File: src/rtl/mem_port_arbiter_if.sv
// -----------------------------------------------------------------------------
// mem_port_arbiter_if
//   Bundles the pipeline-facing request/response signals of both requesters
//   (I-side fetch, D-side MEM stage) and the backing-memory port of the
//   single-ported memory arbiter.
//
//   I-side  : if_req, if_addr, if_abort  -> arbiter ; if_ready, if_rdata <-
//   D-side  : mem_req, mem_we, mem_wmask, mem_addr, mem_wdata -> arbiter ;
//             mem_ready, mem_rdata <-
//   Backing : bmem_addr, bmem_we, bmem_wdata <- arbiter ; bmem_rdata ->
//
//   Modports:
//     slave  - the arbiter's view (consumes requests, drives the memory port)
//     master - the surrounding system's view (pipeline plus backing memory)
// -----------------------------------------------------------------------------
interface mem_port_arbiter_if #(
  parameter int ADDR_W = 16,
  parameter int DATA_W = 16
);
  // I-side (fetch, read only)
  logic              if_req;
  logic [ADDR_W-1:0] if_addr;
  logic              if_abort;
  logic              if_ready;
  logic [DATA_W-1:0] if_rdata;

  // D-side (MEM stage, reads and byte/word writes)
  logic              mem_req;
  logic              mem_we;
  logic [1:0]        mem_wmask;
  logic [ADDR_W-1:0] mem_addr;
  logic [DATA_W-1:0] mem_wdata;
  logic              mem_ready;
  logic [DATA_W-1:0] mem_rdata;

  // Backing memory port (synchronous read, one-cycle latency)
  logic [ADDR_W-1:0] bmem_addr;
  logic [1:0]        bmem_we;
  logic [DATA_W-1:0] bmem_wdata;
  logic [DATA_W-1:0] bmem_rdata;

  modport slave (
    input  if_req, if_addr, if_abort,
    output if_ready, if_rdata,
    input  mem_req, mem_we, mem_wmask, mem_addr, mem_wdata,
    output mem_ready, mem_rdata,
    output bmem_addr, bmem_we, bmem_wdata,
    input  bmem_rdata
  );

  modport master (
    output if_req, if_addr, if_abort,
    input  if_ready, if_rdata,
    output mem_req, mem_we, mem_wmask, mem_addr, mem_wdata,
    input  mem_ready, mem_rdata,
    input  bmem_addr, bmem_we, bmem_wdata,
    output bmem_rdata
  );
endinterface

File: src/rtl/mem_port_arbiter.sv
// -----------------------------------------------------------------------------
// mem_port_arbiter
//   Shares one single-ported backing memory between the fetch stage (I-side,
//   reads only) and the MEM stage (D-side, reads and byte-lane writes). Each
//   granted access occupies the memory for a fixed MEM_LATENCY cycles and ends
//   with a one-cycle ready pulse to the requester that owns it.
//
//   Ports:
//     clk    - system clock
//     reset  - synchronous, active-high reset; aborts any access in flight
//     bus    - mem_port_arbiter_if.slave (requests, responses, memory port)
//
//   Timing, with G the IDLE cycle in which the grant is made:
//     G+1 .. G+L-1 : bmem_addr holds the latched address
//     G+L-1        : write strobe (writes) / read data captured (reads)
//     G+L          : ready pulse, rdata valid
//     G+L+1        : back in IDLE, may grant again
//   MEM_LATENCY must lie in 2..15 (the counter is 4 bits wide).
// -----------------------------------------------------------------------------
module mem_port_arbiter #(
  parameter int MEM_LATENCY = 5,
  parameter int ADDR_W      = 16,
  parameter int DATA_W      = 16
) (
  input  logic                clk,
  input  logic                reset,
  mem_port_arbiter_if.slave   bus
);

  typedef enum logic [1:0] {
    S_IDLE     = 2'd0,
    S_ACCESS_I = 2'd1,
    S_ACCESS_D = 2'd2
  } state_e;

  // Counter value seen in the cycle G+k is k; it is 0 while idle.
  localparam logic [3:0] LAST_CNT = 4'(MEM_LATENCY);
  localparam logic [3:0] CAP_CNT  = 4'(MEM_LATENCY - 1);

  state_e            state_q,     state_d;
  logic [3:0]        cnt_q,       cnt_d;
  logic [ADDR_W-1:0] addr_q,      addr_d;
  logic              we_q,        we_d;
  logic [1:0]        wmask_q,     wmask_d;
  logic [DATA_W-1:0] wdata_q,     wdata_d;
  logic              abort_q,     abort_d;
  logic [DATA_W-1:0] rbuf_q,      rbuf_d;
  logic [DATA_W-1:0] if_rdata_q,  if_rdata_d;
  logic [DATA_W-1:0] mem_rdata_q, mem_rdata_d;

  logic capture_cyc;
  logic last_cyc;
  logic if_ready_w;
  logic mem_ready_w;

  assign capture_cyc = (cnt_q == CAP_CNT);
  assign last_cyc    = (cnt_q == LAST_CNT);

  // Ready pulses and the strobe are gated by reset so an access cut short by
  // reset shows neither, even in the cycle reset is first seen. A redirect
  // arriving in the ready cycle itself still suppresses the I-side pulse.
  assign if_ready_w  = ~reset & (state_q == S_ACCESS_I) & last_cyc &
                       ~abort_q & ~bus.if_abort;
  assign mem_ready_w = ~reset & (state_q == S_ACCESS_D) & last_cyc;

  // ---------------------------------------------------------------------------
  // Next-state logic
  // ---------------------------------------------------------------------------
  always_comb begin
    // NOTE: every signal gets its hold value first, so no path through the
    // case statement can leave one unassigned and infer a latch.
    state_d     = state_q;
    cnt_d       = cnt_q;
    addr_d      = addr_q;
    we_d        = we_q;
    wmask_d     = wmask_q;
    wdata_d     = wdata_q;
    abort_d     = abort_q;
    rbuf_d      = rbuf_q;
    if_rdata_d  = if_rdata_q;
    mem_rdata_d = mem_rdata_q;

    unique case (state_q)
      S_IDLE: begin
        // D-side wins: the MEM-stage instruction is older than the fetch.
        if (bus.mem_req) begin
          state_d = S_ACCESS_D;
          cnt_d   = 4'd1;
          addr_d  = bus.mem_addr;
          we_d    = bus.mem_we;
          wmask_d = bus.mem_wmask;
          wdata_d = bus.mem_wdata;
          abort_d = 1'b0;
        end else if (bus.if_req) begin
          state_d = S_ACCESS_I;
          cnt_d   = 4'd1;
          addr_d  = bus.if_addr;
          we_d    = 1'b0;
          wmask_d = 2'b00;
          wdata_d = '0;
          abort_d = bus.if_abort;   // redirect in the grant cycle counts too
        end
      end

      S_ACCESS_I: begin
        if (bus.if_abort) abort_d = 1'b1;
        if (capture_cyc)  rbuf_d  = bus.bmem_rdata;
        if (last_cyc) begin
          state_d = S_IDLE;
          cnt_d   = 4'd0;
          abort_d = 1'b0;
          // if_rdata only moves on a delivered fetch; aborted ones leave it.
          if (if_ready_w) if_rdata_d = rbuf_q;
        end else begin
          cnt_d = cnt_q + 4'd1;
        end
      end

      S_ACCESS_D: begin
        if (capture_cyc && !we_q) rbuf_d = bus.bmem_rdata;
        if (last_cyc) begin
          state_d = S_IDLE;
          cnt_d   = 4'd0;
          if (!we_q) mem_rdata_d = rbuf_q;
        end else begin
          cnt_d = cnt_q + 4'd1;
        end
      end

      default: state_d = S_IDLE;
    endcase
  end

  // ---------------------------------------------------------------------------
  // State registers
  // ---------------------------------------------------------------------------
  always_ff @(posedge clk) begin
    // NOTE: non-blocking assignments only, so every register samples the
    // pre-edge values regardless of statement order.
    if (reset) begin
      state_q     <= S_IDLE;
      cnt_q       <= 4'd0;
      addr_q      <= '0;
      we_q        <= 1'b0;
      wmask_q     <= 2'b00;
      wdata_q     <= '0;
      abort_q     <= 1'b0;
      rbuf_q      <= '0;
      if_rdata_q  <= '0;
      mem_rdata_q <= '0;
    end else begin
      state_q     <= state_d;
      cnt_q       <= cnt_d;
      addr_q      <= addr_d;
      we_q        <= we_d;
      wmask_q     <= wmask_d;
      wdata_q     <= wdata_d;
      abort_q     <= abort_d;
      rbuf_q      <= rbuf_d;
      if_rdata_q  <= if_rdata_d;
      mem_rdata_q <= mem_rdata_d;
    end
  end

  // ---------------------------------------------------------------------------
  // Outputs
  // ---------------------------------------------------------------------------
  // rdata is forwarded from the capture buffer during the ready cycle and held
  // in a per-side register afterwards, so it is valid in the pulse cycle.
  assign bus.if_ready   = if_ready_w;
  assign bus.if_rdata   = if_ready_w ? rbuf_q : if_rdata_q;
  assign bus.mem_ready  = mem_ready_w;
  assign bus.mem_rdata  = (mem_ready_w && !we_q) ? rbuf_q : mem_rdata_q;

  assign bus.bmem_addr  = addr_q;
  assign bus.bmem_wdata = wdata_q;
  assign bus.bmem_we    = (~reset && state_q == S_ACCESS_D && we_q && capture_cyc)
                          ? wmask_q : 2'b00;

endmodule
File: src/flat_wrapper.sv
// flat-port wrapper written by rule: the top's interface ports become plain ports
module mem_port_arbiter_flat 
#(
  parameter int MEM_LATENCY = 5,
  parameter int ADDR_W      = 16,
  parameter int DATA_W      = 16
)
  (clk, reset, bus_if_req, bus_if_addr, bus_if_abort, bus_if_ready, bus_if_rdata, bus_mem_req, bus_mem_we, bus_mem_wmask, bus_mem_addr, bus_mem_wdata, bus_mem_ready, bus_mem_rdata, bus_bmem_addr, bus_bmem_we, bus_bmem_wdata, bus_bmem_rdata);
  mem_port_arbiter_if #(.ADDR_W(ADDR_W), .DATA_W(DATA_W)) bus_i ();
  input  logic clk;
  input  logic reset;
  input wire logic [$bits(bus_i.if_req)-1:0] bus_if_req;
  input wire logic [$bits(bus_i.if_addr)-1:0] bus_if_addr;
  input wire logic [$bits(bus_i.if_abort)-1:0] bus_if_abort;
  output wire logic [$bits(bus_i.if_ready)-1:0] bus_if_ready;
  output wire logic [$bits(bus_i.if_rdata)-1:0] bus_if_rdata;
  input wire logic [$bits(bus_i.mem_req)-1:0] bus_mem_req;
  input wire logic [$bits(bus_i.mem_we)-1:0] bus_mem_we;
  input wire logic [$bits(bus_i.mem_wmask)-1:0] bus_mem_wmask;
  input wire logic [$bits(bus_i.mem_addr)-1:0] bus_mem_addr;
  input wire logic [$bits(bus_i.mem_wdata)-1:0] bus_mem_wdata;
  output wire logic [$bits(bus_i.mem_ready)-1:0] bus_mem_ready;
  output wire logic [$bits(bus_i.mem_rdata)-1:0] bus_mem_rdata;
  output wire logic [$bits(bus_i.bmem_addr)-1:0] bus_bmem_addr;
  output wire logic [$bits(bus_i.bmem_we)-1:0] bus_bmem_we;
  output wire logic [$bits(bus_i.bmem_wdata)-1:0] bus_bmem_wdata;
  input wire logic [$bits(bus_i.bmem_rdata)-1:0] bus_bmem_rdata;
  assign bus_i.if_req = bus_if_req;
  assign bus_i.if_addr = bus_if_addr;
  assign bus_i.if_abort = bus_if_abort;
  assign bus_if_ready = bus_i.if_ready;
  assign bus_if_rdata = bus_i.if_rdata;
  assign bus_i.mem_req = bus_mem_req;
  assign bus_i.mem_we = bus_mem_we;
  assign bus_i.mem_wmask = bus_mem_wmask;
  assign bus_i.mem_addr = bus_mem_addr;
  assign bus_i.mem_wdata = bus_mem_wdata;
  assign bus_mem_ready = bus_i.mem_ready;
  assign bus_mem_rdata = bus_i.mem_rdata;
  assign bus_bmem_addr = bus_i.bmem_addr;
  assign bus_bmem_we = bus_i.bmem_we;
  assign bus_bmem_wdata = bus_i.bmem_wdata;
  assign bus_i.bmem_rdata = bus_bmem_rdata;
  mem_port_arbiter #(.MEM_LATENCY(MEM_LATENCY), .ADDR_W(ADDR_W), .DATA_W(DATA_W)) u_core (.clk(clk), .reset(reset), .bus(bus_i));
endmodule
File: config.mk
export PLATFORM = asap7
export DESIGN_NAME = mem_port_arbiter_flat
export DESIGN_NICKNAME = d
export VERILOG_FILES = /design/src/rtl/mem_port_arbiter_if.sv /design/src/rtl/mem_port_arbiter.sv /design/src/flat_wrapper.sv
export SDC_FILE = /design/constraint.sdc
export NUM_CORES = 1
export LEC_CHECK = 0
export ABC_AREA = 1
export BUFFER_PORTS_ARGS = -buffer_cell BUFx2_ASAP7_75t_R
export CORE_ASPECT_RATIO = 1.75
export CORE_MARGIN = 1
export CORE_UTILIZATION = 50
export CORNER = WC
export DETAILED_ROUTE_END_ITERATION = 8
export PLACE_DENSITY = 0.77
export SYNTH_ARGS = -nofsm -noshare
export SYNTH_HDL_FRONTEND = slang
export SYNTH_SLANG_ARGS = --single-unit
export TNS_END_PERCENT = 100
File: constraint.sdc
# times in ps, capacitances in fF
create_clock -name clk -period 929 [get_ports clk]
set_input_delay 185.8 -clock clk [delete_from_list [all_inputs] [get_ports clk]]
set_output_delay 185.8 -clock clk [all_outputs]
set_load 0.5 [all_outputs]
File: asap7_excerpts/config.mk
# From asap7/config.mk (excerpt)
# A value set with ?= is a default, which the design's own settings replace.
export DONT_USE_CELLS          = *x1p*_ASAP7* *xp*_ASAP7*
export DONT_USE_CELLS          += SDF* ICG*
export MIN_ROUTING_LAYER       ?= M2
export MIN_CLK_ROUTING_LAYER   ?= M4
export MAX_ROUTING_LAYER       ?= M7
File: asap7_excerpts/tech.lef
# From asap7/lef/asap7_tech_1x_201209.lef (excerpt)
LAYER M1
  TYPE ROUTING ;
  DIRECTION VERTICAL ;
  PITCH 0.036 ;
  WIDTH 0.018 ;
END M1
LAYER M2
  TYPE ROUTING ;
  DIRECTION HORIZONTAL ;
  WIDTH 0.018 ;
  PITCH 0.045 0.036 ;
END M2
LAYER M3
  TYPE ROUTING ;
  DIRECTION VERTICAL ;
  PITCH 0.036 ;
  WIDTH 0.018 ;
END M3
LAYER M4
  TYPE ROUTING ;
  DIRECTION HORIZONTAL ;
  PITCH 0.048 ;
  WIDTH 0.024 ;
END M4
LAYER M5
  TYPE ROUTING ;
  DIRECTION VERTICAL ;
  PITCH 0.048 ;
  WIDTH 0.024 ;
END M5
LAYER M6
  TYPE ROUTING ;
  DIRECTION HORIZONTAL ;
  PITCH 0.064 ;
  WIDTH 0.032 ;
END M6
LAYER M7
  TYPE ROUTING ;
  DIRECTION VERTICAL ;
  PITCH 0.064 ;
  WIDTH 0.032 ;
  TYPE ROUTING ;
  DIRECTION VERTICAL ;
END M7
# From asap7/lef/asap7sc7p5t_28_R_1x_220121a.lef (excerpt)
SITE asap7sc7p5t
  CLASS CORE ;
  SIZE 0.054 BY 0.270 ;
END asap7sc7p5t
File: asap7_excerpts/setRC.tcl
# From asap7/setRC.tcl (excerpt)
# kohm/um and fF/um, for estimates until the routed wires are extracted.
set_layer_rc -layer M2 -resistance 4.62311E-02 -capacitance 1.84542E-01
set_layer_rc -layer M3 -resistance 3.63251E-02 -capacitance 1.53955E-01
set_layer_rc -layer M4 -resistance 2.03083E-02 -capacitance 1.89434E-01
set_layer_rc -layer M5 -resistance 1.93005E-02 -capacitance 1.71593E-01
set_layer_rc -layer M6 -resistance 1.18619E-02 -capacitance 1.76146E-01
set_layer_rc -layer M7 -resistance 1.25311E-02 -capacitance 1.47030E-01
set_wire_rc -signal -resistance 3.23151E-02 -capacitance 1.73323E-01
set_wire_rc -clock -resistance 5.13971E-02 -capacitance 1.44549E-01
File: asap7_excerpts/cells.lib
/* Parts of the Liberty data used for synthesis and timing (excerpt, values as in the source).
   Cells: for some kinds of gate, the type with the most total area after synthesis of run 1. It
   also covers part of the worst setup path after layout of run 1. Some of that path's arcs have
   their delay table, with only the index points near the path's slews and loads. Units and nominal
   conditions, the same in each file, are given once. Everything else is left out. */
/* asap7/lib/NLDM/asap7sc7p5t_AO_RVT_SS_nldm_211120.lib.gz */
library (asap7sc7p5t_AO_RVT_SS_nldm_211120) {
  delay_model : table_lookup;
  capacitive_load_unit (1,ff);
  leakage_power_unit : "1pW";
  time_unit : "1ps";
  voltage_unit : "1V";
  nom_temperature : 100;
  nom_voltage : 0.63;
  operating_conditions (PVT_0P63V_100C) {
    process : 1;
    temperature : 100;
    voltage : 0.63;
  }
  cell (AOI21x1_ASAP7_75t_R) {
    area : 0.11664;
    leakage_power () {
      value : 1808.77;
    }
    pin (Y) {
      direction : output;
      function : "(!A1 * !B) + (!A2 * !B)";
    }
    pin (A1) {
      direction : input;
      capacitance : 1.02945;
    }
    pin (A2) {
      direction : input;
      capacitance : 0.885352;
    }
    pin (B) {
      direction : input;
      capacitance : 1.06635;
    }
  }
}
/* asap7/lib/NLDM/asap7sc7p5t_INVBUF_RVT_SS_nldm_220122.lib.gz */
library (asap7sc7p5t_INVBUF_RVT_SS_nldm_211120) {
  lu_table_template (delay_template_7x7_x1) {
    variable_1 : input_net_transition;
    variable_2 : total_output_net_capacitance;
  }
  cell (BUFx4_ASAP7_75t_R) {
    area : 0.10206;
    pin (Y) {
      direction : output;
      function : "A";
      timing () {
        related_pin : "A";
        timing_sense : positive_unate;
        timing_type : combinational;
        cell_fall (delay_template_7x7_x1) {
          index_1 ("5, 10");
          index_2 ("23.04, 46.08, 92.16");
          values ( \
            "69.6961, 98.4042, 154.572", \
            "71.2988, 99.9874, 156.179" \
          );
        }
      }
    }
    pin (A) {
      direction : input;
      capacitance : 0.511385;
    }
  }
  cell (INVx5_ASAP7_75t_R) {
    area : 0.10206;
    pin (Y) {
      direction : output;
      function : "!A";
      timing () {
        related_pin : "A";
        timing_sense : negative_unate;
        timing_type : combinational;
        cell_rise (delay_template_7x7_x1) {
          index_1 ("80, 160");
          index_2 ("23.04, 46.08");
          values ( \
            "62.6353, 92.5833", \
            "85.1496, 122.297" \
          );
        }
      }
    }
    pin (A) {
      direction : input;
      capacitance : 2.69779;
    }
  }
}
/* asap7/lib/NLDM/asap7sc7p5t_OA_RVT_SS_nldm_211120.lib.gz */
library (asap7sc7p5t_OA_RVT_SS_nldm_211120) {
  cell (OAI21x1_ASAP7_75t_R) {
    area : 0.11664;
    leakage_power () {
      value : 1909.21;
    }
    pin (Y) {
      direction : output;
      function : "(!A1 * !A2) + (!B)";
    }
    pin (A1) {
      direction : input;
      capacitance : 1.02824;
    }
    pin (A2) {
      direction : input;
      capacitance : 0.874367;
    }
    pin (B) {
      direction : input;
      capacitance : 1.16756;
    }
  }
}
/* asap7/lib/NLDM/asap7sc7p5t_SEQ_RVT_SS_nldm_220123.lib */
library (asap7sc7p5t_SEQ_RVT_SS_nldm_220123) {
  cell (DFFHQNx1_ASAP7_75t_R) {
    area : 0.2916;
    leakage_power () {
      value : 3148.24;
    }
    pin (QN) {
      direction : output;
      function : "IQN";
    }
    pin (CLK) {
      direction : input;
      capacitance : 0.446638;
    }
    pin (D) {
      direction : input;
      capacitance : 0.524726;
    }
    ff (IQN,IQNN) {
      clocked_on : "CLK";
      next_state : "!D";
    }
  }
}
/* asap7/lib/NLDM/asap7sc7p5t_SIMPLE_RVT_SS_nldm_211120.lib.gz */
library (asap7sc7p5t_SIMPLE_RVT_SS_nldm_211120) {
  lu_table_template (delay_template_7x7_x1) {
    variable_1 : input_net_transition;
    variable_2 : total_output_net_capacitance;
  }
  cell (AND3x1_ASAP7_75t_R) {
    area : 0.08748;
    pin (Y) {
      direction : output;
      function : "(A * B * C)";
      timing () {
        related_pin : "B";
        timing_sense : positive_unate;
        timing_type : combinational;
        cell_rise (delay_template_7x7_x1) {
          index_1 ("80, 160");
          index_2 ("1.44, 2.88, 5.76");
          values ( \
            "55.8127, 66.2877, 85.4191", \
            "67.4347, 78.0918, 97.4716" \
          );
        }
      }
    }
    pin (A) {
      direction : input;
      capacitance : 0.548668;
    }
    pin (B) {
      direction : input;
      capacitance : 0.511133;
    }
    pin (C) {
      direction : input;
      capacitance : 0.510343;
    }
  }
  cell (NAND2x1_ASAP7_75t_R) {
    area : 0.08748;
    leakage_power () {
      value : 1019.9;
    }
    pin (Y) {
      direction : output;
      function : "(!A) + (!B)";
    }
    pin (A) {
      direction : input;
      capacitance : 0.924899;
    }
    pin (B) {
      direction : input;
      capacitance : 0.924444;
    }
  }
  cell (NAND2x2_ASAP7_75t_R) {
    area : 0.1458;
    pin (Y) {
      direction : output;
      function : "(!A) + (!B)";
      timing () {
        related_pin : "B";
        timing_sense : negative_unate;
        timing_type : combinational;
        cell_rise (delay_template_7x7_x1) {
          index_1 ("40, 80");
          index_2 ("1.44, 2.88");
          values ( \
            "23.2688, 29.5775", \
            "31.0298, 39.5017" \
          );
        }
      }
    }
    pin (A) {
      direction : input;
      capacitance : 1.79122;
    }
    pin (B) {
      direction : input;
      capacitance : 1.91095;
    }
  }
  cell (NAND3x1_ASAP7_75t_R) {
    area : 0.16038;
    pin (Y) {
      direction : output;
      function : "(!A) + (!B) + (!C)";
      timing () {
        related_pin : "C";
        timing_sense : negative_unate;
        timing_type : combinational;
        cell_fall (delay_template_7x7_x1) {
          index_1 ("80, 160, 320");
          index_2 ("2.88, 5.76, 11.52");
          values ( \
            "36.3986, 50.2805, 75.6251", \
            "44.8591, 61.2894, 89.7008", \
            "54.3636, 75.8523, 110.07" \
          );
        }
      }
    }
    pin (A) {
      direction : input;
      capacitance : 1.2053;
    }
    pin (B) {
      direction : input;
      capacitance : 1.17111;
    }
    pin (C) {
      direction : input;
      capacitance : 1.11928;
    }
  }
}
Cells and area after synthesis of run 1, for the excerpt's cell types
cells by type
  library cell                   number  total area (um^2)
  DFFHQNx1                       90      26.244
  OAI21x1                        85      9.914
  AOI21x1                        54      6.299
  NAND2x1                        55      4.811
  NAND3x1                        16      2.566
  NAND2x2                        7       1.021
  INVx5                          2       0.204
  AND3x1                         2       0.175
  BUFx4                          1       0.102
  types not in the excerpt (21)  260     20.981
  all cells                      572     72.317

Worst setup path after layout of run 1, arc by arc
Loads are pin plus wire capacitance. Wire resistance can move a delay away from a plain table lookup.

start of the path
  path kind = input -> output
  arrival at the input port = 185.8 ps

arcs
  library cell  timing arc  transitions   wire delay to the input (ps)  input slew (ps)  fanout  load capacitance (fF)  cell delay (ps)
  BUFx4         A to Y      fall to fall  0.0                           0.1              26      29.48                  72.7
  INVx5         A to Y      fall to rise  7.0                           94.9             19      23.06                  62.8
  AND3x1        B to Y      rise to rise  8.5                           94.5             2       2.76                   67.5
  BUFx2         A to Y      rise to rise  0.1                           49.9             16      20.83                  100.2
  NAND3x1       C to Y      rise to fall  6.8                           163.9            2       2.93                   45.3
  NAND2x2       B to Y      fall to rise  0.2                           68.7             1       0.67                   24.6
  BUFx2         A to Y      rise to rise  0.1                           27.1             1       0.61                   29.3

end of the path
  arrival time = 611.0 ps
  data required time = 743.2 ps
  slack = 132.2 ps

==> results.rst, run 1 <==
.. list-table::
   :header-rows: 1

   * - Metric
     - Value
   * - Worst Setup EP
     - bus_if_rdata[7]
   * - Starting Density
     - 51.2%
   * - Setup crit end kind
     - output port
   * - Outcome
     - finished, final reports clean
   * - Most frequent cells in the layout
     - 145 x BUFx2_ASAP7_75t_R, 90 x INVx1_ASAP7_75t_R, 90 x DFFHQNx1_ASAP7_75t_R
   * - Input/output buffers
     - between 100 and 150
   * - Level count of the clock H-tree
     - 3
   * - Final setup viols
     - 0
   * - Startpoint-to-endpoint class of the critical path
     - in2out
   * - Distinct cells, synth
     - 30
   * - Count of vias placed by the detailed router
     - 4,933
   * - Number of antenna-violating nets in the routed design
     - 0
   * - Post-place instance area
     - 83.0 sq um
   * - Setup TNS
     - 0 ps
   * - Routed wire length
     - 1420 microns
   * - Post-synthesis net count
     - 644
   * - Maximum number of pins on one net before global-route repair
     - 49
   * - Post-DR vias/cell
     - 6.04
   * - Share of post-route cells with drive strength above 1
     - 31.1%
   * - Deepest clock path buffer count
     - 2
   * - Period utilization
     - 85.8%
   * - Worst path required time
     - 743 ps
   * - Standby leakage power
     - around 1000 nW
   * - Worst Clk Skew
     - 6.08 ps
   * - Flop2flop setup slack
     - between 400 and 500 ps
   * - Terminus of the critical flop-to-flop path
     - u_core.mem_rdata_q[5]
   * - Area overhead of the layout relative to synthesis
     - 18.0%
   * - Proportion of synthesized flip-flops having asynchronous set or reset
     - 0%
   * - Number of hold violations in the final report
     - 0
   * - Total die area
     - between 150 and 200 sq um
   * - Simple logic cell fraction of the synthesized area
     - roughly a quarter
   * - Peak supply drop
     - between 0.9 and 1 mV
   * - Min Tclk post-route
     - 797 ps
   * - Clock latency reported for the late side of the worst-skew pair
     - between 90 and 100 ps
   * - Horizontal extent of the die
     - 11.1 microns
   * - Via count of the first global-routing pass
     - 5,130
   * - Sequential fraction of the synthesis area
     - between 30 and 40%
   * - Class of the worst hold path
     - reg2reg
   * - Number of flip-flops and latches in the synthesized netlist
     - 90
   * - Global-route wire length before repair
     - 2350 microns
   * - Fin area
     - 85.3 sq um
   * - Most common library cell in the layout ignoring fill and taps
     - BUFx2_ASAP7_75t_R
   * - Clock sinks
     - 90
   * - Cell area after synthesis
     - 72.3 sq um
   * - Startpoint of the worst hold path
     - u_core.bus.bmem_addr[4]
   * - Maximum clock rate
     - 1260 MHz
   * - Critical Path Start Type
     - primary input
   * - HPWL after DPL
     - 1150 microns
   * - Count of nets after finishing
     - 768
   * - Final count of pins violating max slew
     - 0
   * - Boundary Pins
     - 140
   * - Slew @ Worst Pin
     - 254 ps
   * - Primary FF master, synth
     - DFFHQNx1_ASAP7_75t_R
   * - Count of yosys warnings during synthesis
     - 1
   * - Core Box Area
     - 141 sq um
   * - Number of gates resized after CTS
     - 0
   * - Cell area power density
     - 2280 nW/um^2
   * - Cell chosen for the clock root
     - BUFx4_ASAP7_75t_R
   * - Remaining global-route overflow
     - 0
   * - CP max FO
     - 26
   * - Pre-Repair DR Iteration Count
     - 3
   * - Cells on worst reg2reg path
     - 7
   * - Overall global routing resource usage
     - 9.09%
   * - Number of buffers created by CTS
     - 9
   * - Minimum hold slack
     - between 70 and 80 ps
   * - Clock slew at the register clock pins of the worst setup and hold paths
     - 42 ps
   * - Synth Area per Inst
     - approximately 0.13 sq um
   * - Die Y-Extent
     - 17.9 microns
   * - Row count
     - 58
   * - Routed wirelength normalized by instance count
     - 1.74 microns
   * - Slew Limit Headroom
     - 20.5%
   * - Worst setup path start
     - reset
   * - Worst path arrival time
     - about 600 ps
   * - Setup repair after global routing missed its margin
     - no
   * - Initial detailed-routing violation count
     - 63
   * - Largest family of logic cells by synthesized area
     - compound AO/OA/AOI/OAI gates
   * - Gate count of the mapped netlist
     - 572
   * - Adder and majority gate portion of the synthesized area
     - 0%
   * - Number of post-CTS setup repair buffers
     - 0
   * - Number of antenna diodes
     - 0
   * - Number of buffers inserted by hold repair at cts
     - 0
   * - CTS tree
     - built
   * - Area share of xor/xnor cells in the synthesized design
     - 0.444%
   * - Routability cong.
     - 0.542
   * - RR Startpoint
     - u_core.cnt_q[0]
   * - Complex-gate fraction of the synthesized area
     - 28.9%
   * - DRC errors left
     - 0
   * - Max Cap Viol
     - 0
## where the power goes
part | internal [mW] | switching (mW) | total [mW]
Clock | 0.0285 | 0.0332 | 0.0617
Combinational | 0.0139 | 0.0202 | 0.0348
Sequential | 0.0951 | 0.00283 | 0.0982
## per-layer routing
metal | vias to the layer above | GRT usage [%] | wire length, microns
M7 | - | 0 | 0
M3 | 232 | 20.5 | 776
M6 | 0 | 0 | 0
M2 | 2575 | 16.0 | 452
M1 | 2059 | - | -
M4 | 67 | 4.36 | 131
M5 | 0 | 3.01 | 60
## synthesized netlist by cell type, types with 3 or more instances
master	n	share of area, %
NAND3x1_ASAP7_75t_R	16	3.5
NAND2x1_ASAP7_75t_R	55	6.7
BUFx6f_ASAP7_75t_R	8	1.6
NOR2x1_ASAP7_75t_R	50	6.0
BUFx2_ASAP7_75t_R	14	1.4
AOI22x1_ASAP7_75t_R	19	3.8
AND4x1_ASAP7_75t_R	3	0.42
BUFx3_ASAP7_75t_R	8	0.97
AOI21x1_ASAP7_75t_R	54	8.7
INVx1_ASAP7_75t_R	91	5.5
INVx2_ASAP7_75t_R	3	0.24
AND2x2_ASAP7_75t_R	32	3.9
DFFHQNx1_ASAP7_75t_R	90	36
NAND2x2_ASAP7_75t_R	7	1.4
OAI21x1_ASAP7_75t_R	85	14
AO21x1_ASAP7_75t_R	17	2.1
## sequential cells by signal, summed over array words and instances, names as in the netlist
signal and count:
u_core.mem_rdata_q 16, u_core.we_q 1, u_core.rbuf_q 16, u_core.cnt_q 4, u_core.bus.bmem_addr 16, u_core.wmask_q 2
u_core.abort_q 1, u_core.if_rdata_q 16, u_core.state_q 2, u_core.bus.bmem_wdata 16
## worst max-delay path, stage by stage
cell and delay, ps:
BUFx4_ASAP7_75t_R 73, INVx5_ASAP7_75t_R 63, AND3x1_ASAP7_75t_R 67, BUFx2_ASAP7_75t_R 100, NAND3x1_ASAP7_75t_R 45, NAND2x2_ASAP7_75t_R 25
BUFx2_ASAP7_75t_R 29
## worst min-delay path by stage
| stage | end | slack (ps) | depth (start not counted) |
|---|---|---|---|
| 6_report | u_core.bus.bmem_addr[4] | 78 | 1 |
| 5_1_grt | u_core.bus.bmem_addr[10] | 82 | 1 |
| 4_1_cts | u_core.bus.bmem_addr[5] | 79 | 1 |
| 3_5_place_dp | u_core.bus.bmem_addr[14] | 79 | 1 |
| 3_3_place_gp | u_core.bus.bmem_addr[5] | 78 | 1 |
| 2_1_floorplan | u_core.bus.bmem_addr[10] | 76 | 1 |
## layout make-up
type,count,area [sq um]
Clock buffer,11,1.56
Clock inverter,5,0.714
Fill cell,803,55.9
Inverter,98,4.55
Multi-Input combinational cell,350,38.1
Sequential cell,90,26.2
Tap cell,116,3.38
Timing Repair Buffer,147,10.8
## logic make-up (layout without fill, tap and decap cells)
family,Yosys count,count (layout)
xor+xnor,2,2
buf+inv,132,261
flops,90,90
compound gates,178,178
simple gates,170,170
## through the flow
step	std cells	power (mW)	setup slack [ps]	util [%]
after floorplan	572	0.128	319	-
after global placement	801	0.137	145	58.8
after detailed placement	801	0.137	140	58.8
after CTS	817	0.196	141	60.4
after global routing	817	0.200	114	60.4
final	817	0.195	132	60.4
Power figures use the tool's default switching activity.
==> inputs of run 2 (changes only) <==
==> constraint.sdc (replaced) <==
# times in ps, capacitances in fF
create_clock -name clk -period 1000 [get_ports clk]
set_input_delay 200 -clock clk [delete_from_list [all_inputs] [get_ports clk]]
set_output_delay 200 -clock clk [all_outputs]
set_load 0.5 [all_outputs]
==> results.rst, run 2 (synthesized netlist as in run 1, its figures left out) <==
.. list-table::
   :header-rows: 1

   * - Metric
     - Value
   * - Outcome
     - finished, final reports clean
   * - GRT M4 Usage
     - 4.70% (+0.35 points)
   * - Startpoint of the worst hold path
     - u_core.bus.bmem_addr[12]
   * - Number of buffers created by CTS
     - 9 (unchanged)
   * - Number of antenna diodes
     - 0 (unchanged)
   * - Die Y-Extent
     - 17.9 microns (unchanged)
   * - Wire length on M4
     - 136 microns (+3.8%)
   * - Proportion of power drawn by flip-flops and latches
     - 53.5% (+3.1 points)
   * - Combinational power share
     - 19.0% (+1.1 points)
   * - Startpoint-to-endpoint class of the critical path
     - reg2out
   * - Period utilization
     - about 82%
   * - Final setup viols
     - 0 (unchanged)
   * - Cell Count Post-Placement
     - 801 (unchanged)
   * - Peak supply drop
     - 0.734 mV (-23%)
   * - Min Tclk post-route
     - 825 ps
   * - HPWL after DPL
     - 1130 microns (-1.5%)
   * - Row count
     - 58 (unchanged)
   * - CP max FO
     - 31 (+19%)
   * - Deepest clock path buffer count
     - 2 (unchanged)
   * - Internal power component
     - 0.120 mW (-12%)
   * - Input/output buffers
     - 139 (unchanged)
   * - DRC errors left
     - 0 (unchanged)
   * - Largest stage delay on the critical path
     - 135 ps (+34 ps)
   * - Post-route M2 wirelength
     - 451 microns (-0.22%)
   * - Slew @ Worst Pin
     - 265 ps (+10.6 ps)
   * - Number of gates resized after CTS
     - 0 (unchanged)
   * - Number of post-CTS setup repair buffers
     - 0 (unchanged)
   * - Standby leakage power
     - 1020 nW (-1.1%)
   * - Largest delay contributor family on the critical path
     - simple AND/OR/NAND/NOR gates
   * - Total die area
     - 199 sq um (unchanged)
   * - Switching Power
     - 0.0493 mW (-12%)
   * - Sink of the worst hold path
     - u_core.bus.bmem_addr[12]
   * - Global-route wire length before repair
     - 2300 microns (-2.0%)
   * - Count of nets after finishing
     - 768 (unchanged)
   * - Slew Limit Headroom
     - 17.2% (-3.3 points)
   * - Routed wirelength normalized by instance count
     - 1.73 microns (-0.42%)
   * - Fraction of M3 tracks used by global routing
     - 19.9% (-0.66 points)
   * - Most common library cell in the layout ignoring fill and taps
     - BUFx2_ASAP7_75t_R
   * - Switching power as a share of total power
     - 28.9% (+0.031 points)
   * - CP max-delay cell
     - NAND2x2_ASAP7_75t_R
   * - Setup repair after global routing missed its margin
     - no
   * - Max Cap Viol
     - 0 (unchanged)
   * - Maximum number of pins on one net before global-route repair
     - 61 (+24%)
   * - Maximum clock rate
     - approximately 1200 MHz
   * - M2 usage
     - 15.4% (-0.61 points)
   * - Cells on worst reg2reg path
     - 7 (unchanged)
   * - Most frequent cells in the layout
     - 146 x BUFx2_ASAP7_75t_R, 90 x INVx1_ASAP7_75t_R, 90 x DFFHQNx1_ASAP7_75t_R
   * - Class of the worst hold path
     - reg2reg
   * - Horizontal extent of the die
     - 11.1 microns (unchanged)
   * - Sum of buffers and inverters on the critical path
     - 3 (-1)
   * - Terminus of the critical flop-to-flop path
     - u_core.mem_rdata_q[9]
   * - Clock latency reported for the late side of the worst-skew pair
     - 95 ps (about the same)
   * - Starting Density
     - 51.2% (unchanged)
   * - Number of cells on the worst hold path
     - 1 (unchanged)
   * - Total of fill cells in the finished design
     - 796 (-0.87%)
   * - Cell area power density
     - 2020 nW/um^2 (-12%)
   * - Initial detailed-routing violation count
     - 105 (+67%)
   * - Worst Clk Skew
     - 7.29 ps (+1.21 ps)
   * - M3 layer wire length in the routed design
     - 750 microns (-3.4%)
   * - Flop2flop setup slack
     - 469 ps (+63 ps)
   * - Worst path arrival time
     - 625 ps (+14 ps)
   * - Clock sinks
     - 90 (unchanged)
   * - Setup TNS
     - 0 ps (unchanged)
   * - Area overhead of the layout relative to synthesis
     - 17.0%
   * - Critical Path Start Type
     - flop
   * - Clock slew at the register clock pins of the worst setup and hold paths
     - 40 ps (-2 ps)
   * - Setup crit end kind
     - output port
   * - Worst path required time
     - 800 ps (+57 ps)
   * - Remaining global-route overflow
     - 0 (unchanged)
   * - Routability cong.
     - 0.547 (+0.92%)
   * - Level count of the clock H-tree
     - 3 (unchanged)
   * - RR Startpoint
     - u_core.cnt_q[0]
   * - Ordered list of cells on the worst path
     - INVx3 -> NAND2x2 -> NOR2x2 -> NAND2x2 -> BUFx2 -> OAI21x1 -> OAI21x1 -> BUFx2
   * - Post-DR vias/cell
     - 6.03 (-0.20%)
   * - Via count of the first global-routing pass
     - 5,075 (-1.1%)
   * - Core Box Area
     - 141 sq um (unchanged)
   * - Most Used Layer, Global Route
     - M3
   * - Count of vias placed by the detailed router
     - 4,923 (-0.20%)
   * - Boundary Pins
     - 140 (unchanged)
   * - Footprint of the multi-input gates
     - 38.1 sq um (unchanged)
   * - Pre-Repair DR Iteration Count
     - 4 (+1)
   * - Storage cell area
     - 26.2 sq um (unchanged)
   * - Overall global routing resource usage
     - 8.95% (-0.13 points)
   * - Non-filler instance count after layout
     - 817 (unchanged)
   * - Cell chosen for the clock root
     - BUFx4_ASAP7_75t_R
   * - Share of post-route cells with drive strength above 1
     - 31.1% (unchanged)
   * - Routed wire length
     - 1410 microns (-0.42%)
   * - Final count of pins violating max slew
     - 0 (unchanged)
   * - CTS tree
     - built
   * - Number of buffers inserted by hold repair at cts
     - 0 (unchanged)
   * - Portion of total power attributed to the clock network
     - 27.5% (-4.2 points)
   * - Number of hold violations in the final report
     - 0 (unchanged)
   * - Number of antenna-violating nets in the routed design
     - 0 (unchanged)
-- run 2: cell count changes in the layout (fill, tap and decap cells not counted), sizes merged --
cell / before / now
CKINVDC: 1 / 0
INV: 102 / 101
BUF: 158 / 160
-- run 2: power by group through the flow --
| stage | Sequential (mW) | Clock, mW | Combinational [mW] |
|---|---|---|---|
| floorplan | 0.0946 | 0 | 0.0243 |
| CTS | 0.0913 | 0.0475 | 0.0327 |
| finish | 0.0913 | 0.0469 | 0.0324 |
| global route | 0.0915 | 0.0498 | 0.0342 |
| global placement | 0.0948 | 0 | 0.0323 |
| detailed placement | 0.0949 | 0 | 0.0326 |
-- run 2: layout make-up --
cell class / count / share of cell area (%)
Multi-Input combinational cell: 350 / 45.0
Sequential cell: 90 / 31.0
Timing Repair Buffer: 147 / 12.7
Inverter: 98 / 5.37
Tap cell: 116 / 4.00
Clock buffer: 13 / 1.58
Clock inverter: 3 / 0.310
-- run 2: per-layer routing --
metal	vias up	share of wire, %
M3	208	53
M5	0	5.4
M6	0	0
M4	77	9.6
M1	2059	-
M2	2579	32
M7	-	0
-- run 2: stage by stage --
stage | hold slack, ps | worst slack [ps] | utilization [%] | total power [mW] | cell area, sq um
after detailed placement | 78.5 | 211 | 58.8 | 0.127 | 83.0
after global routing | 81.8 | 145 | 59.9 | 0.176 | 84.6
after global placement | 77.8 | 217 | 58.8 | 0.127 | 83.0
after floorplan | 75.5 | 361 | - | 0.119 | 72.3
final | 77.9 | 175 | 59.9 | 0.171 | 84.6
after CTS | 78.7 | 170 | 59.9 | 0.171 | 84.6
-- run 2: how the worst max path moves through the flow --
| stage | start | endpoint | slack (ps) | depth (start not counted) |
|---|---|---|---|---|
| after floorplan | reset | bus_if_rdata[7] | 361 | 8 |
| after global placement | reset | bus_if_rdata[7] | 217 | 7 |
| after detailed placement | reset | bus_if_rdata[7] | 211 | 7 |
| after CTS | u_core.cnt_q[0] | bus_mem_rdata[11] | 170 | 8 |
| after global routing | u_core.cnt_q[0] | bus_mem_rdata[11] | 145 | 8 |
| final | u_core.cnt_q[0] | bus_mem_rdata[11] | 175 | 8 |
-- run 2: worst reg2reg max path, stage by stage, from the launching register on --
cell                  delay, ps
DFFHQNx1_ASAP7_75t_R        123
INVx3_ASAP7_75t_R            28
NAND2x2_ASAP7_75t_R          35
NOR2x2_ASAP7_75t_R           51
NAND2x2_ASAP7_75t_R         136
INVx5_ASAP7_75t_R            87
NAND2x1_ASAP7_75t_R          42
AOI21x1_ASAP7_75t_R          19
==> inputs of run 3 (changes only) <==
--- a/config.mk
+++ b/config.mk
@@ -5,14 +5,14 @@
 export SDC_FILE = /design/constraint.sdc
 export NUM_CORES = 1
 export LEC_CHECK = 0
-export ABC_AREA = 1
+export ABC_AREA = 0
 export BUFFER_PORTS_ARGS = -buffer_cell BUFx2_ASAP7_75t_R
 export CORE_ASPECT_RATIO = 1.75
 export CORE_MARGIN = 1
 export CORE_UTILIZATION = 50
 export CORNER = WC
 export DETAILED_ROUTE_END_ITERATION = 8
-export PLACE_DENSITY = 0.77
+export PLACE_DENSITY = 0.78
 export SYNTH_ARGS = -nofsm -noshare
 export SYNTH_HDL_FRONTEND = slang
 export SYNTH_SLANG_ARGS = --single-unit
==> constraint.sdc (replaced) <==
# times in ps, capacitances in fF
create_clock -name clk -period 860 [get_ports clk]
set_input_delay 172 -clock clk [delete_from_list [all_inputs] [get_ports clk]]
set_output_delay 172 -clock clk [all_outputs]
set_load 0.5 [all_outputs]
==> results.rst, run 3 <==
.. list-table::
   :header-rows: 1

   * - Metric
     - Value
   * - Outcome
     - finished, final reports clean
   * - Horizontal extent of the die
     - 10.8 microns (-2.8%)
   * - Setup TNS
     - 0 ps (unchanged)
   * - Clock latency reported for the late side of the worst-skew pair
     - 93 ps (-2 ps)
   * - Share of post-route cells with drive strength above 1
     - 44.4% (+13 points)
   * - Clock sinks
     - 90 (unchanged)
   * - Deepest clock path buffer count
     - 2 (unchanged)
   * - Overall global routing resource usage
     - 9.21% (+0.26 points)
   * - Input/output buffers
     - 139 (unchanged)
   * - Starting Density
     - 51.0% (-0.17 points)
   * - Number of post-CTS setup repair buffers
     - 0 (unchanged)
   * - Level count of the clock H-tree
     - 3 (unchanged)
   * - Startpoint-to-endpoint class of the critical path
     - reg2out
   * - Post-DR vias/cell
     - 6.69 (+11%)
   * - CTS tree
     - built
   * - Primary FF master, synth
     - DFFHQNx1_ASAP7_75t_R
   * - Core Box Area
     - 132 sq um (-6.3%)
   * - Synth Area per Inst
     - 0.136 sq um (+7.9%)
   * - Ordered list of cells on the worst path
     - INVx3 -> AND4x1 -> AND3x1 -> BUFx6f -> AOI21x1 -> BUFx2
   * - Worst path required time
     - 688 ps (-112 ps)
   * - CP max FO
     - 26 (-16%)
   * - Routed wirelength normalized by instance count
     - 1.98 microns (+14%)
   * - Post-synthesis net count
     - 567 (-12%)
   * - Maximum clock rate
     - between 1000 and 1500 MHz
   * - Largest delay contributor family on the critical path
     - buffers and inverters
   * - Area overhead of the layout relative to synthesis
     - 15.8%
   * - Final setup viols
     - 0 (unchanged)
   * - Standby leakage power
     - 990 nW (-3.2%)
   * - DRC errors left
     - 0 (unchanged)
   * - Leading area contributor after synthesis
     - DFFHQNx1_ASAP7_75t_R
   * - Maximum number of pins on one net before global-route repair
     - 44 (-28%)
   * - Pre-Repair DR Iteration Count
     - 3 (-1)
   * - Footprint of the multi-input gates
     - 33.9 sq um (-11%)
   * - Gate count of the mapped netlist
     - 495 (-13%)
   * - Largest stage delay on the critical path
     - 134 ps (about the same)
   * - Cell area power density
     - 2620 nW/um^2 (+30%)
   * - Class of the worst hold path
     - reg2reg
   * - Count of yosys warnings during synthesis
     - 1 (unchanged)
   * - Sequential fraction of the synthesis area
     - 38.9% (+2.6 points)
   * - Most instantiated cells after synthesis
     - 90 x DFFHQNx1_ASAP7_75t_R, 45 x BUFx2_ASAP7_75t_R, 40 x AND3x1_ASAP7_75t_R, 40 x INVx1_ASAP7_75t_R, 37 x AND2x2_ASAP7_75t_R
   * - Synth top area cells
     - DFFHQNx1_ASAP7_75t_R 39%, AOI211x1_ASAP7_75t_R 8.3%, AOI21x1_ASAP7_75t_R 5.5%
   * - Storage cell area
     - 26.2 sq um (unchanged)
   * - Min Tclk post-route
     - approximately 730 ps
   * - Clock slew at the register clock pins of the worst setup and hold paths
     - 40 ps (about the same)
   * - Slew Limit Headroom
     - 21.9% (+4.7 points)
   * - Minimum hold slack
     - 89.9 ps (+12.0 ps)
   * - Sum of buffers and inverters on the critical path
     - 3 (unchanged)
   * - Peak supply drop
     - 1.21 mV (+65%)
   * - Number of antenna diodes
     - 0 (unchanged)
   * - Number of flip-flops and latches in the synthesized netlist
     - 90 (unchanged)
   * - Cell area after synthesis
     - 67.5 sq um (-6.7%)
   * - Distinct cells, synth
     - 33 (+10%)
   * - Count of nets after finishing
     - 661 (-14%)
   * - Routability cong.
     - 0.561 (+2.4%)
   * - HPWL after DPL
     - 1070 microns (-5.7%)
   * - Number of buffers created by CTS
     - 9 (unchanged)
   * - Setup crit end kind
     - output port
   * - Most repeated cell in the gate-level netlist after synthesis
     - DFFHQNx1_ASAP7_75t_R
   * - Total of fill cells in the finished design
     - 711 (-11%)
   * - Initial detailed-routing violation count
     - 121 (+15%)
   * - Critical Path Start Type
     - flop
   * - Total die area
     - 187 sq um (-5.7%)
   * - Worst path arrival time
     - 558 ps (-67 ps)
   * - Period utilization
     - about 85%
   * - Most frequent cells in the layout
     - 143 x BUFx2_ASAP7_75t_R, 90 x DFFHQNx1_ASAP7_75t_R, 40 x INVx1_ASAP7_75t_R, 40 x AND3x1_ASAP7_75t_R, 37 x AND2x2_ASAP7_75t_R
   * - Routed wire length
     - 1390 microns (-1.5%)
   * - Die Y-Extent
     - 17.4 microns (-3.0%)
   * - Most common library cell in the layout ignoring fill and taps
     - BUFx2_ASAP7_75t_R
   * - Via count of the first global-routing pass
     - 4,735 (-6.7%)
   * - Number of hold violations in the final report
     - 0 (unchanged)
   * - Global-route wire length before repair
     - 2200 microns (-4.3%)
   * - Number of buffers inserted by hold repair at cts
     - 0 (unchanged)
   * - Share of the synthesized area in the top cell type
     - 38.9% (+2.6 points)
   * - Cell chosen for the clock root
     - BUFx4_ASAP7_75t_R
   * - Number of gates resized after CTS
     - 0 (unchanged)
   * - Count of vias placed by the detailed router
     - 4,715 (-4.2%)
   * - Max Cap Viol
     - 0 (unchanged)
   * - Number of antenna-violating nets in the routed design
     - 0 (unchanged)
   * - Setup repair after global routing missed its margin
     - no
   * - CP max-delay cell
     - DFFHQNx1_ASAP7_75t_R
   * - Row count
     - 56 (-3.4%)
   * - Slew @ Worst Pin
     - 250 ps (-14.9 ps)
   * - Final count of pins violating max slew
     - 0 (unchanged)
   * - Boundary Pins
     - 140 (unchanged)
   * - Proportion of synthesized flip-flops having asynchronous set or reset
     - 0% (unchanged)
   * - Worst Clk Skew
     - 5.85 ps (-1.43 ps)
   * - Remaining global-route overflow
     - 0 (unchanged)
-- run 3: cell types whose count changed after synthesis, moves of 19 or more --
cell / before / now
AOI21x1_ASAP7_75t_R: 54 / 32
AOI211x1_ASAP7_75t_R: 0 / 32
OAI21x1_ASAP7_75t_R: 85 / 1
BUFx2_ASAP7_75t_R: 14 / 45
AO22x1_ASAP7_75t_R: 0 / 20
AOI22x1_ASAP7_75t_R: 19 / 0
OA211x2_ASAP7_75t_R: 0 / 21
NOR2x1_ASAP7_75t_R: 50 / 20
INVx1_ASAP7_75t_R: 91 / 40
NAND2x1_ASAP7_75t_R: 55 / 5
AND3x1_ASAP7_75t_R: 2 / 40
-- run 3: cell families after synthesis --
logic type	share of synthesized area, %
and+or+nand+nor	17.7
buffers and inverters	10.8
DFF	38.9
AOI/OAI and AO/OA	32.1
xor gates and xnor gates	0.475
-- run 3: area by class of cell --
cell class                 instances  share of cell area [%]
clock inverter                     2                   0.224
sequential                        90                    33.6
tap                              112                    4.18
multi-input combinational        298                    43.4
inverter                          45                    2.67
timing repair buffer             145                    13.6
clock buffer                      13                    2.29
-- run 3: path summary, 6_finish.rpt --
path | start | endpoint | slack, ps | cells past startpoint
setup / recovery | u_core.state_q[0] | bus_if_rdata[8] | 130 | 6
setup reg to reg | u_core.state_q[1] | u_core.mem_rdata_q[6] | 360 | 4
hold reg to reg | u_core.mem_rdata_q[11] | u_core.mem_rdata_q[11] | 90 | 1
hold / removal | u_core.mem_rdata_q[11] | u_core.mem_rdata_q[11] | 90 | 1
-- run 3: metal layers --
metal / global-route usage, % / up-vias / routed length, microns / share of wire [%]
M6: 0 / 0 / 0 / 0
M2: 16.5 / 2473 / 427 / 31
M4: 4.04 / 72 / 142 / 10
M5: 3.93 / 0 / 77 / 5.5
M7: 0 / - / 0 / 0
M1: - / 1905 / - / -
M3: 20.2 / 265 / 746 / 54
-- run 3: where the power goes --
part | switching, mW | internal, mW
clock network | 0.0319 | 0.0320
logic | 0.0158 | 0.0185
registers | 0.00245 | 0.103
total | 0.0501 | 0.153
-- run 3: metrics by stage --
step / instances / setup slack [ps] / utilization, % / power (mW) / cell area [sq um]
6_report: 705 / 130 / 59.1 / 0.204 / 78.2
5_1_grt: 705 / 105 / 59.1 / 0.210 / 78.2
4_1_cts: 705 / 128 / 59.1 / 0.205 / 78.2
3_5_place_dp: 690 / 137 / 57.6 / 0.145 / 76.2
3_3_place_gp: 690 / 152 / 57.6 / 0.144 / 76.2
2_1_floorplan: 495 / 264 / - / 0.138 / 67.5
